--- config.mk ---
export PLATFORM = asap7
export DESIGN_NAME = ts_pkt_deframer
export DESIGN_NICKNAME = d
export VERILOG_FILES = /design/src/rtl/ts_pkt_deframer.sv
export SDC_FILE = /design/constraint.sdc
export NUM_CORES = 1
export LEC_CHECK = 0
export BUFFER_PORTS_ARGS = -buffer_cell BUFx2_ASAP7_75t_R
export CORE_ASPECT_RATIO = 1.4
export CORE_MARGIN = 1.2
export CORE_UTILIZATION = 61
export CORNER = WC
export CTS_CLUSTER_DIAMETER = 8
export CTS_CLUSTER_SIZE = 40
export DETAILED_ROUTE_END_ITERATION = 8
export PLACE_DENSITY = 0.89
export SLEW_MARGIN = 40
export SYNTH_ARGS = -nofsm -noshare
export SYNTH_HDL_FRONTEND = slang
export SYNTH_SLANG_ARGS = --single-unit
export TNS_END_PERCENT = 100
--- constraint.sdc ---
# times in ps, capacitances in fF
create_clock -name clk -period 650 [get_ports clk]
set_clock_uncertainty 20 [all_clocks]
set_input_delay 97.5 -clock clk [delete_from_list [all_inputs] [get_ports clk]]
set_output_delay 97.5 -clock clk [all_outputs]
set_load 5 [all_outputs]
--- src/rtl/ts_pkt_deframer.sv ---
// rtl/ts_pkt_deframer.sv - serial TS oversampler, MSB-first byte assembler and sync-byte packet framer
// Optional saturating packet/error counters: define TS_DEFRAMER_STATS_EN
`timescale 1ns/1ps
module ts_pkt_deframer #(
    parameter int         PKT_LEN    = 188,
    parameter logic [7:0] SYNC_BYTE  = 8'h47,
    parameter int         LOCK_CNT   = 3,
    parameter int         UNLOCK_CNT = 3
) (
    input  logic        clk,
    input  logic        reset,
    input  logic        ts_clk,
    input  logic        ts_valid,
    input  logic        ts_sync,
    input  logic        ts_d0,
    output logic [7:0]  byte_data,
    output logic        byte_valid,
    output logic        pkt_sop,
    output logic        pkt_eop,
    output logic        locked,
    output logic        sync_err
`ifdef TS_DEFRAMER_STATS_EN
    ,
    output logic [15:0] pkt_cnt,
    output logic [15:0] err_cnt
`endif
);
    localparam logic [7:0] LAST_IDX = 8'(PKT_LEN - 1);
    localparam logic [7:0] LOCK_N   = 8'(LOCK_CNT);
    localparam logic [7:0] UNLOCK_N = 8'(UNLOCK_CNT);

    typedef enum logic [1:0] {ST_HUNT, ST_VERIFY, ST_LOCK} state_t;

    // synchronizer bit order: {ts_clk, ts_valid, ts_sync, ts_d0}
    logic [3:0] in_s1_q, in_s1_d, in_s2_q, in_s2_d;
    logic       tsclk_s3_q, tsclk_s3_d;
    logic [7:0] shreg_q, shreg_d;
    logic [3:0] bit_cnt_q, bit_cnt_d;
    logic       byte_rdy_q, byte_rdy_d;

    state_t     state_q, state_d;
    logic [7:0] byte_idx_q, byte_idx_d;
    logic [7:0] match_cnt_q, match_cnt_d;
    logic [7:0] miss_cnt_q, miss_cnt_d;
    logic [7:0] data_q, data_d;
    logic       valid_q, valid_d, sop_q, sop_d, eop_q, eop_d;
    logic       locked_q, locked_d, err_q, err_d;

    logic       strobe, s_valid, s_sync, s_d0, is_sync;
    logic [7:0] next_idx, next_match, next_miss;

    assign strobe     = in_s2_q[3] & ~tsclk_s3_q;
    assign s_valid    = in_s2_q[2];
    assign s_sync     = in_s2_q[1];
    assign s_d0       = in_s2_q[0];
    assign is_sync    = (shreg_q == SYNC_BYTE);
    assign next_idx   = (byte_idx_q == LAST_IDX) ? 8'd0 : byte_idx_q + 8'd1;
    assign next_match = match_cnt_q + 8'd1;
    assign next_miss  = miss_cnt_q + 8'd1;

    always_comb begin
        in_s1_d    = {ts_clk, ts_valid, ts_sync, ts_d0};
        in_s2_d    = in_s1_q;
        tsclk_s3_d = in_s2_q[3];
        shreg_d    = shreg_q;
        bit_cnt_d  = bit_cnt_q;
        byte_rdy_d = 1'b0;
        if (strobe) begin
            if (!s_valid) begin
                bit_cnt_d = 4'd0;
            end else if (s_sync) begin
                shreg_d   = {7'd0, s_d0};
                bit_cnt_d = 4'd1;
            end else begin
                shreg_d = {shreg_q[6:0], s_d0};
                if (bit_cnt_q == 4'd7) begin
                    bit_cnt_d  = 4'd0;
                    byte_rdy_d = 1'b1;
                end else begin
                    bit_cnt_d = bit_cnt_q + 4'd1;
                end
            end
        end
    end

    // shreg_q still holds the completed byte on the clk after byte_rdy_q is set
    always_comb begin
        state_d     = state_q;
        byte_idx_d  = byte_idx_q;
        match_cnt_d = match_cnt_q;
        miss_cnt_d  = miss_cnt_q;
        data_d      = data_q;
        valid_d     = 1'b0;
        sop_d       = 1'b0;
        eop_d       = 1'b0;
        err_d       = 1'b0;
        if (byte_rdy_q) begin
            case (state_q)
                ST_HUNT: begin
                    if (is_sync) begin
                        byte_idx_d  = 8'd1;
                        match_cnt_d = 8'd1;
                        if (LOCK_N == 8'd1) begin
                            state_d    = ST_LOCK;
                            miss_cnt_d = 8'd0;
                            valid_d    = 1'b1;
                            sop_d      = 1'b1;
                        end else begin
                            state_d = ST_VERIFY;
                        end
                    end
                end
                ST_VERIFY: begin
                    if (byte_idx_q != 8'd0) begin
                        byte_idx_d = next_idx;
                    end else if (is_sync) begin
                        byte_idx_d  = 8'd1;
                        match_cnt_d = next_match;
                        if (next_match == LOCK_N) begin
                            state_d    = ST_LOCK;
                            miss_cnt_d = 8'd0;
                            valid_d    = 1'b1;
                            sop_d      = 1'b1;
                        end
                    end else begin
                        state_d     = ST_HUNT;
                        match_cnt_d = 8'd0;
                        byte_idx_d  = 8'd0;
                    end
                end
                ST_LOCK: begin
                    valid_d    = 1'b1;
                    sop_d      = (byte_idx_q == 8'd0);
                    eop_d      = (byte_idx_q == LAST_IDX);
                    byte_idx_d = next_idx;
                    if (byte_idx_q == 8'd0) begin
                        if (is_sync) begin
                            miss_cnt_d = 8'd0;
                        end else if (next_miss == UNLOCK_N) begin
                            state_d     = ST_HUNT;
                            valid_d     = 1'b0;
                            sop_d       = 1'b0;
                            byte_idx_d  = 8'd0;
                            miss_cnt_d  = 8'd0;
                            match_cnt_d = 8'd0;
                        end else begin
                            miss_cnt_d = next_miss;
                            err_d      = 1'b1;
                        end
                    end
                end
                default: state_d = ST_HUNT;
            endcase
            if (valid_d) begin
                data_d = shreg_q;
            end
        end
        locked_d = (state_d == ST_LOCK);
    end

    always_ff @(posedge clk or negedge reset) begin
        if (!reset) begin
            in_s1_q     <= 4'd0;
            in_s2_q     <= 4'd0;
            tsclk_s3_q  <= 1'b0;
            shreg_q     <= 8'd0;
            bit_cnt_q   <= 4'd0;
            byte_rdy_q  <= 1'b0;
            state_q     <= ST_HUNT;
            byte_idx_q  <= 8'd0;
            match_cnt_q <= 8'd0;
            miss_cnt_q  <= 8'd0;
            data_q      <= 8'd0;
            valid_q     <= 1'b0;
            sop_q       <= 1'b0;
            eop_q       <= 1'b0;
            locked_q    <= 1'b0;
            err_q       <= 1'b0;
        end else begin
            in_s1_q     <= in_s1_d;
            in_s2_q     <= in_s2_d;
            tsclk_s3_q  <= tsclk_s3_d;
            shreg_q     <= shreg_d;
            bit_cnt_q   <= bit_cnt_d;
            byte_rdy_q  <= byte_rdy_d;
            state_q     <= state_d;
            byte_idx_q  <= byte_idx_d;
            match_cnt_q <= match_cnt_d;
            miss_cnt_q  <= miss_cnt_d;
            data_q      <= data_d;
            valid_q     <= valid_d;
            sop_q       <= sop_d;
            eop_q       <= eop_d;
            locked_q    <= locked_d;
            err_q       <= err_d;
        end
    end

    assign byte_data  = data_q;
    assign byte_valid = valid_q;
    assign pkt_sop    = sop_q;
    assign pkt_eop    = eop_q;
    assign locked     = locked_q;
    assign sync_err   = err_q;

`ifdef TS_DEFRAMER_STATS_EN
    logic [15:0] pkt_cnt_q, pkt_cnt_d, err_cnt_q, err_cnt_d;

    always_comb begin
        pkt_cnt_d = pkt_cnt_q;
        err_cnt_d = err_cnt_q;
        if (valid_d && eop_d && (pkt_cnt_q != 16'hFFFF)) begin
            pkt_cnt_d = pkt_cnt_q + 16'd1;
        end
        if (err_d && (err_cnt_q != 16'hFFFF)) begin
            err_cnt_d = err_cnt_q + 16'd1;
        end
    end

    always_ff @(posedge clk or negedge reset) begin
        if (!reset) begin
            pkt_cnt_q <= 16'd0;
            err_cnt_q <= 16'd0;
        end else begin
            pkt_cnt_q <= pkt_cnt_d;
            err_cnt_q <= err_cnt_d;
        end
    end

    assign pkt_cnt = pkt_cnt_q;
    assign err_cnt = err_cnt_q;
`endif
endmodule
**Word level (Yosys, flattened, before mapping)**

Cells that the tools add are included.

- Add/subtract/negate cells: 4
- Multipliers: 0
- Div/mod/pow operators: 0
- Order comparisons: 0
- Equal/unequal tests: 15
- Shift operators: 0
- Multiplexer cells: 56
- Bitwise logic cells: 2
- Reductions and logical operators: 10

Operators by type and width:

| cell | number |
|---|---|
| $mux W8 | 18 |
| $pmux W8 S3 | 2 |
| $add A8 B1 Y8 const B | 3 |
| $mux W1 | 21 |
| $eq A8 B2 Y1 const B | 2 |
| $mux W2 | 8 |
| $pmux W8 S2 | 1 |
| $ne A2 B2 Y1 const B | 7 |
| $mux W4 | 3 |
| $eq A8 B7 Y1 const B | 1 |
| $eq A8 B8 Y1 const B | 1 |
| $logic_not A8 Y1 | 1 |
| $reduce_bool A8 Y1 | 1 |
| $reduce_and A7 Y1 | 1 |
| $pmux W2 S3 | 1 |
| $reduce_and A6 Y1 | 1 |
| $add A4 B1 Y4 const B | 1 |
| $eq A2 B2 Y1 const B | 2 |
| $eq A4 B3 Y1 const B | 1 |
| $pmux W1 S2 | 2 |
| $reduce_and A2 Y1 | 2 |
| $reduce_and A3 Y1 | 1 |
| $reduce_bool A3 Y1 | 1 |
| $eq A2 B1 Y1 const B | 1 |
| 4 further kinds | 4 |

- Register bits after elaboration: 61
- Bits in latches: 0
- Bits in writable memories: 0
- ROM bits: 0
- Output and inout port bits: 13
- Logic and storage cells: 103
- Memories: 0

**Longest topological paths before layout**

Gate-level depths: netlist of run 1.

- Word-level depth: 8
- Mapped depth: 8
- Mapped depth without buffers: 7

**Worst setup path after synthesis of run 1**

OpenSTA, ideal clock, no wires.

- Path type: register to register
- Start point: register match_cnt_q[1]
- End point: register state_q[1]
- Data arrival time: 469.3 ps
- Path slack: 123.0 ps
- Cell stages (with the launch flop): 7
- Path buffers: 0
- Cells stage by stage: DFFASRHQNx1 OR4x1 OR5x1 OA21x2 OA33x2 OA21x2 NAND2x1

- Longest elaborated chain between the ends: 7

RTL lines:

| what | RTL line | RTL |
|---|---|---|
| start: declaration | 43 | `logic [7:0] match_cnt_q, match_cnt_d;` |
| start signal: assignment | 188 | `match_cnt_q <= match_cnt_d;` |
| $add A8 B1 Y8 | 58 | `assign next_match = match_cnt_q + 8'd1;` |
| $eq A8 B2 Y1 | 119 | `if (next_match == LOCK_N) begin` |
| $mux W2 | 119 |  |
| $mux W2 | 116 | `end else if (is_sync) begin` |
| $mux W2 | 114 | `if (byte_idx_q != 8'd0) begin` |
| $pmux W2 S3 | 98 | `case (state_q)` |
| $mux W2 | 97 | `if (byte_rdy_q) begin` |
| named net state_d[1] | 41 | `state_t state_q, state_d;` |
| end signal: assignment | 186 | `state_q <= state_d;` |
| end: declaration | 41 |  |

The timed path passes the listed nets, and every way through them passes these cells.
A chain may end at the register's enable or synchronous reset.

**Final worst setup path of run 1**

Same ends and word-level chain as after synthesis.

==> results of run 1 <==
==> cell usage in the layout (no fill, tap or decap), drive strengths merged, types with 2 or more instances in the layout <==
| cell | Yosys | routed |
|---|---|---|
| OA33 | 2 | 2 |
| NOR2 | 11 | 11 |
| TIEHI | 1 | 61 |
| OR3 | 13 | 13 |
| OR4 | 6 | 6 |
| BUF | 14 | 40 |
| OAI21 | 7 | 7 |
| DFFASRHQN | 61 | 61 |
| AND3 | 10 | 10 |
| OA21 | 18 | 18 |
| INV | 51 | 56 |
| OA211 | 20 | 20 |
| OR2 | 8 | 8 |
| AND4 | 7 | 7 |
| AOI21 | 11 | 11 |
| AND2 | 5 | 5 |
| AND5 | 3 | 3 |
| AO21 | 21 | 21 |
| OAI22 | 15 | 15 |
| AO221 | 3 | 3 |
| NAND2 | 20 | 20 |
==> layout make-up <==
class	count	share of cell area, %
tie cells	61	4.99
flip-flops and latches	61	43.2
inverters	51	4.36
well taps	74	4.03
clock inverters	5	0.763
multi-input cells	186	36.7
clock buffers	11	1.88
repair buffers	29	4.01
==> synthesized netlist by cell type (10+ instances only) <==
| master | number |
|---|---|
| BUFx2 | 11 |
| OA21x2 | 18 |
| AND3x1 | 10 |
| OAI22x1 | 15 |
| NOR2x1 | 11 |
| INVx1 | 50 |
| NAND2x1 | 20 |
| DFFASRHQNx1 | 61 |
| AOI21x1 | 11 |
| AO21x1 | 21 |
| OR3x1 | 13 |
| OA211x2 | 20 |
==> power groups by stage <==
stage                     Sequential [uW]  Combinational [uW]  Clock, uW
after detailed placement             62.4                11.6          0
after global placement               62.2                11.2          0
final                                60.8                12.4       54.5
after global routing                 61.0                13.2       57.5
after floorplan                      61.9                8.94          0
after CTS                            60.7                12.2       54.5
==> per-stage QoR <==
| stage | total power, uW | util (%) | hold WS, ps | cell area [um2] |
|---|---|---|---|---|
| detailed placement | 74.0 | 70.7 | 50.2 | 51.5 |
| global route | 132 | 73.5 | 3.30 | 53.5 |
| floorplan | 70.8 | - | 47.2 | 49.0 |
| CTS | 127 | 73.5 | 5.54 | 53.5 |
| finish | 128 | 73.5 | 5.60 | 53.5 |
| global placement | 73.5 | 70.7 | 48.4 | 51.5 |
==> routing by layer <==
metal | vias up | share of wire [%] | GRT usage (%)
M1 | 1199 | - | -
M2 | 1771 | 33 | 15.2
M3 | 189 | 57 | 17.8
M4 | 25 | 7.4 | 2.11
M5 | 0 | 2.7 | 2.84
M6 | 0 | 0 | 0
M7 | - | 0 | 0
==> path summary, 6_finish.rpt <==
path                             endpoint  slack, ps            from
min reg2reg                    in_s2_q[1]         50      in_s1_q[1]
min in group clk               in_s1_q[0]         25           ts_d0
max in group asynchronous    byte_data[0]        457           reset
min                        match_cnt_q[4]          6           reset
max reg2reg                    state_q[1]         94  match_cnt_q[1]
max                            state_q[1]         94  match_cnt_q[1]
==> flip-flops by register name (all words and copies together), names as in the netlist, 2 cells and up <==
signal	cells
shreg_q	8
byte_idx_q	8
miss_cnt_q	8
in_s1_q	4
match_cnt_q	8
byte_data	8
in_s2_q	4
bit_cnt_q	4
state_q	2
==> logic make-up (layout without fill, tap and decap cells) <==
group	after synthesis	count (layout)	synth area share (%)
AO/OA/AOI/OAI	99	99	24.7
AND/OR/NAND/NOR	86	86	17.4
buffers and inverters	65	96	7.64
flip-flops	61	61	49.9
other	1	61	0.0943
XOR/XNOR	1	1	0.346
==> timing repair <==
| item | in CTS | in global routing |
|---|---|---|
| hold endpoints to repair | 4 | 0 |
| hold buffers | 8 | 0 |
| setup buffers | 0 | 0 |
==> impl_results.md, run 1 <==
* Outcome: completed
* Slowest CP cell: DFFASRHQNx1
* # DRC at 0
* First-pass GRT wire length at 1.28 mm
* Die H at 12.7 um
* Post-Syn Area at 46.4 um2
* Crit Path Max Fanout at 9
* Synth area leader: DFFASRHQNx1
* H-tree depth at 3
* Gpl congestion at 0.540
* Share of layout cells above drive strength 1 at between 20% and 30%
* Pwr per Cell Area at ~2400 nW/um2
* # port buffers at 18
* CP Depth at 6
* Actual slew at the worst max-slew pin at 166 ps
* Area growth from synthesis to layout at 15.4%
* WL final at 779 um
* Total number of vias at 3,184
* Gr usage total at 7.82%
* VDD IR-drop max at 0.897 mV
* Final period utilization at 85.6%
* Pin count of the biggest net entering global routing at 47
* Placement Setup Slack at 105 ps
* Routed Antenna Nets at 0
* Arrival time at the worst endpoint at just over 600 ps
* Register Area at 23.1 um2
* Vias per inst at about 6.7
* Synthesized instance count at 313
* GRT overflow at 0
* Fin. Hold Viols at 0
* Final Critical Period at 556 ps
* Clock Pin Slew Worst Setup and Hold Paths at 50 ps
* Core area at 72.8 um2
* Iteration-0 DRC count of the detailed router at between 50 and 60
* Placed Instances at 454
* CP most frequent cell: OA21x2
* Worst path bufs/invs at 0
* Dominant synthesized flop cell: DFFASRHQNx1
* Row count at 37
* Drt wl/cell at roughly 1.6 um
* Rel. slew slack at ~48%
* Vias in the first global route at 2,912
* YS warnings at 1
* Boundary Pins at 19
* DR WL M3 at approximately 450 um
* Number of antenna diodes at 0
* Setup crit start kind: flop
* Clock tree sinks at 61
* Seq pwr share at 47.6%
* Root buffer cell: BUFx2
* Die Area at 124 um2
* Seq/Total Area, Yosys at 49.9%
* Psw at around 44 uW
* Yosys cell types at 32
* Fillers at 368
* Switch share at 34.2%
* CP required at 697 ps
* Crit path kind: flop to flop
* Cts bufs inserted at 9
* Synth Register Bits at 61
* Multi-input gate area at 19.7 um2
* Dpl hpwl at about 580 um
* Final #Nets at 405
* Post-Layout Cell Count at 478
* Final worst slack at 93.6 ps
* Final TNS setup at 0 ps
* Combinational power share at a little under 10%
* Wl on M2 at 254 um
* Final Max Slew Viols at 0
* Leak at 0.558 uW
* Cts repair resizes at 0
* Int Power at 83.5 uW
* Worst min-delay path class: input port to async pin
* RSZ-0062 raised after global routing: no
* Top cell type's share of synthesized area at 49.9%
* Final setup violation count at 0
* CP Capture Type: flop
* Syn Area/Cell at 0.148 um2
* Clock latency at the later pin of the worst-skew pair at between 90 and 100 ps
* Chip width at 9.77 um
* Crit-path max cell delay at around 130 ps
* Async SR Flop Fraction at 100%
* Crit-path leading delay family: simple AND/OR/NAND/NOR gates
* Crit-path cells: OR4x1 -> OR5x1 -> OA21x2 -> OA33x2 -> OA21x2 -> NAND2x1
* CTS Buffer Depth at 2
* R2r worst-path depth at 6
* Synth area leaders: DFFASRHQNx1, OA211x2, INVx1, OAI22x1, AO21x1
* CTS tree: done
* Clk network pwr share at between 40 and 50%
* Drt pass-1 iters at 4
* M4 wire length at slightly below 60 um
* Maximum clock rate at roughly 1800 MHz
* Maxcap violations at 0
* Starting Density at 63.7%
No activity file was read; power rests on OpenSTA's default activity.
==> inputs of run 2 (changes only) <==
Settings changed: HOLD_SLACK_MARGIN set to 8.0.
==> run 2 against run 1 <==
Via count down 0.85%; non-clock buffer count grew 1; cell count increased by 0.21%; core utilization rose by 0.10 points; sequential power barely moved; clock power hardly changed; critical endpoint unchanged.
==> impl_results.md, run 2 (same netlist as run 1, synthesis figures left out) <==
* Fillers at roughly 370
* RSZ-0062 raised after global routing: no
* Crit-path max cell delay at 134 ps
* Commonest cells after routing, fill and taps aside: DFFASRHQNx1, TIEHIx1, INVx1
* Clock tree sinks at 61
* Placed Instances at 454
* VDD IR-drop max at 0.896 mV
* Worst path bufs/invs at 0
* Drt wl/cell at 1.63 um
* Cts repair resizes at 0
* Seq pwr share at 47.6%
* CTS Hold Bufs at 9
* Final setup violation count at 0
* Iteration-0 DRC count of the detailed router at between 50 and 60
* Setup crit start kind: flop
* Clock Pin Slew Worst Setup and Hold Paths at 51 ps
* CTS Buffer Depth at 2
* Int Power at between 80 and 90 uW
* Vias per inst at ~6.6
* Fin. Hold Viols at 0
* Maximum clock rate at 1800 MHz
* Drt pass-1 iters at 4
* Clock latency at the later pin of the worst-skew pair at about 96 ps
* Dpl hpwl at 578 um
* Total number of vias at 3,157
* Boundary Pins at 19
* Chip width at 9.77 um
* Number of antenna diodes at 0
* Rel. slew slack at 48.7%
* Final Critical Period at 557 ps
* Post-Layout Cell Count at 479
* H-tree depth at 3
* Worst min-delay path class: input port to flop
* Crit-path leading delay family: simple AND/OR/NAND/NOR gates
* Switch share at 34.1%
* Slowest CP cell: DFFASRHQNx1
* CP required at around 700 ps
* GRT overflow at 0
* Crit Path Max Fanout at 9
* Crit-path cells: OR4x1 -> OR5x1 -> OA21x2 -> OA33x2 -> OA21x2 -> NAND2x1
* Die H at 12.7 um
* Worst R2R Setup Slack at 93 ps
* CP Capture Type: flop
* CP most frequent cell: OA21x2
* # port buffers at 18
* Die Area at approximately 120 um2
* Crit path kind: flop to flop
* Final worst slack at 93.2 ps
* Vias in the first global route at between 2,000 and 3,000
* Design Power at 128 uW
* Pwr per Cell Area at 2380 nW/um2
* Pin count of the biggest net entering global routing at between 40 and 50
* Gpl congestion at 0.540
* Maxcap violations at 0
* Outcome: completed
* Combinational power share at 9.8%
* Actual slew at the worst max-slew pin at 164 ps
* # DRC at 0
* Arrival time at the worst endpoint at slightly above 600 ps
* Area growth from synthesis to layout at 15.5%
* Cts bufs inserted at 9
* Placement Setup Slack at between 100 and 150 ps
* Final period utilization at 85.7%
* Final TNS setup at 0 ps
* Clk network pwr share at 42.6%
* Root buffer cell: BUFx2
* Row count at 37
* Gr usage total at ~8%
* Core area at around 73 um2
* Final Max Slew Viols at 0
* Share of layout cells above drive strength 1 at 26.4%
* WL final at roughly 780 um
* Postcts setup bufs at 0
* Starting Density at 63.7%
* First-pass GRT wire length at 1.28 mm
* Psw at 43.5 uW
* Final #Nets at 406
* Routed Antenna Nets at 0
* CTS tree: done
* Leak at roughly 0.56 uW
* Worst hold-check slack at 25.6 ps
[run 2: power groups by stage]
stage | clock (uW) | combinational (uW) | sequential [uW]
global placement | 0 | 11.2 | 62.2
floorplan | 0 | 8.94 | 61.9
CTS | 54.5 | 12.3 | 60.7
detailed placement | 0 | 11.6 | 62.4
finish | 54.4 | 12.5 | 60.7
global route | 57.5 | 13.2 | 61.0
[run 2: final timing paths]
kind	cells after the start	endpoint	start
worst min-delay path	3	in_s1_q[0]	ts_d0
worst max register to register	6	state_q[1]	match_cnt_q[1]
worst max-delay path	6	state_q[1]	match_cnt_q[1]
worst min register to register	1	in_s2_q[1]	in_s1_q[1]
min in group asynchronous	2	match_cnt_q[4]	reset
max in group asynchronous	3	byte_data[0]	reset
[run 2: metal layers]
metal	vias up	track usage, %	part of all wire [%]	wire, um
M6	0	0	0.38	3
M5	3	2.84	2.7	21
M7	-	0	0	0
M3	181	17.8	57	446
M1	1201	-	-	-
M4	22	2.08	7.3	57
M2	1750	15.2	32	252
[run 2: cell type report]
type	count	area (um2)	share of cell area [%]
multi-input combinational	186	19.7	36.7
tap	74	2.16	4.03
clock inverter	5	0.408	0.762
inverter	51	2.33	4.35
timing repair buffer	30	2.22	4.14
clock buffer	11	1.01	1.88
tie	61	2.67	4.98
sequential	61	23.1	43.2
[run 2: stage by stage]
step | utilization [%] | instance area (um2)
3_3_place_gp | 70.7 | 51.5
6_report | 73.6 | 53.6
5_1_grt | 73.6 | 53.6
2_1_floorplan | - | 49.0
3_5_place_dp | 70.7 | 51.5
4_1_cts | 73.6 | 53.6
[run 2: tightest hold or removal path, stage by stage]
cell and delay (ps):
BUFx2 23, BUFx2 26, BUFx2 26
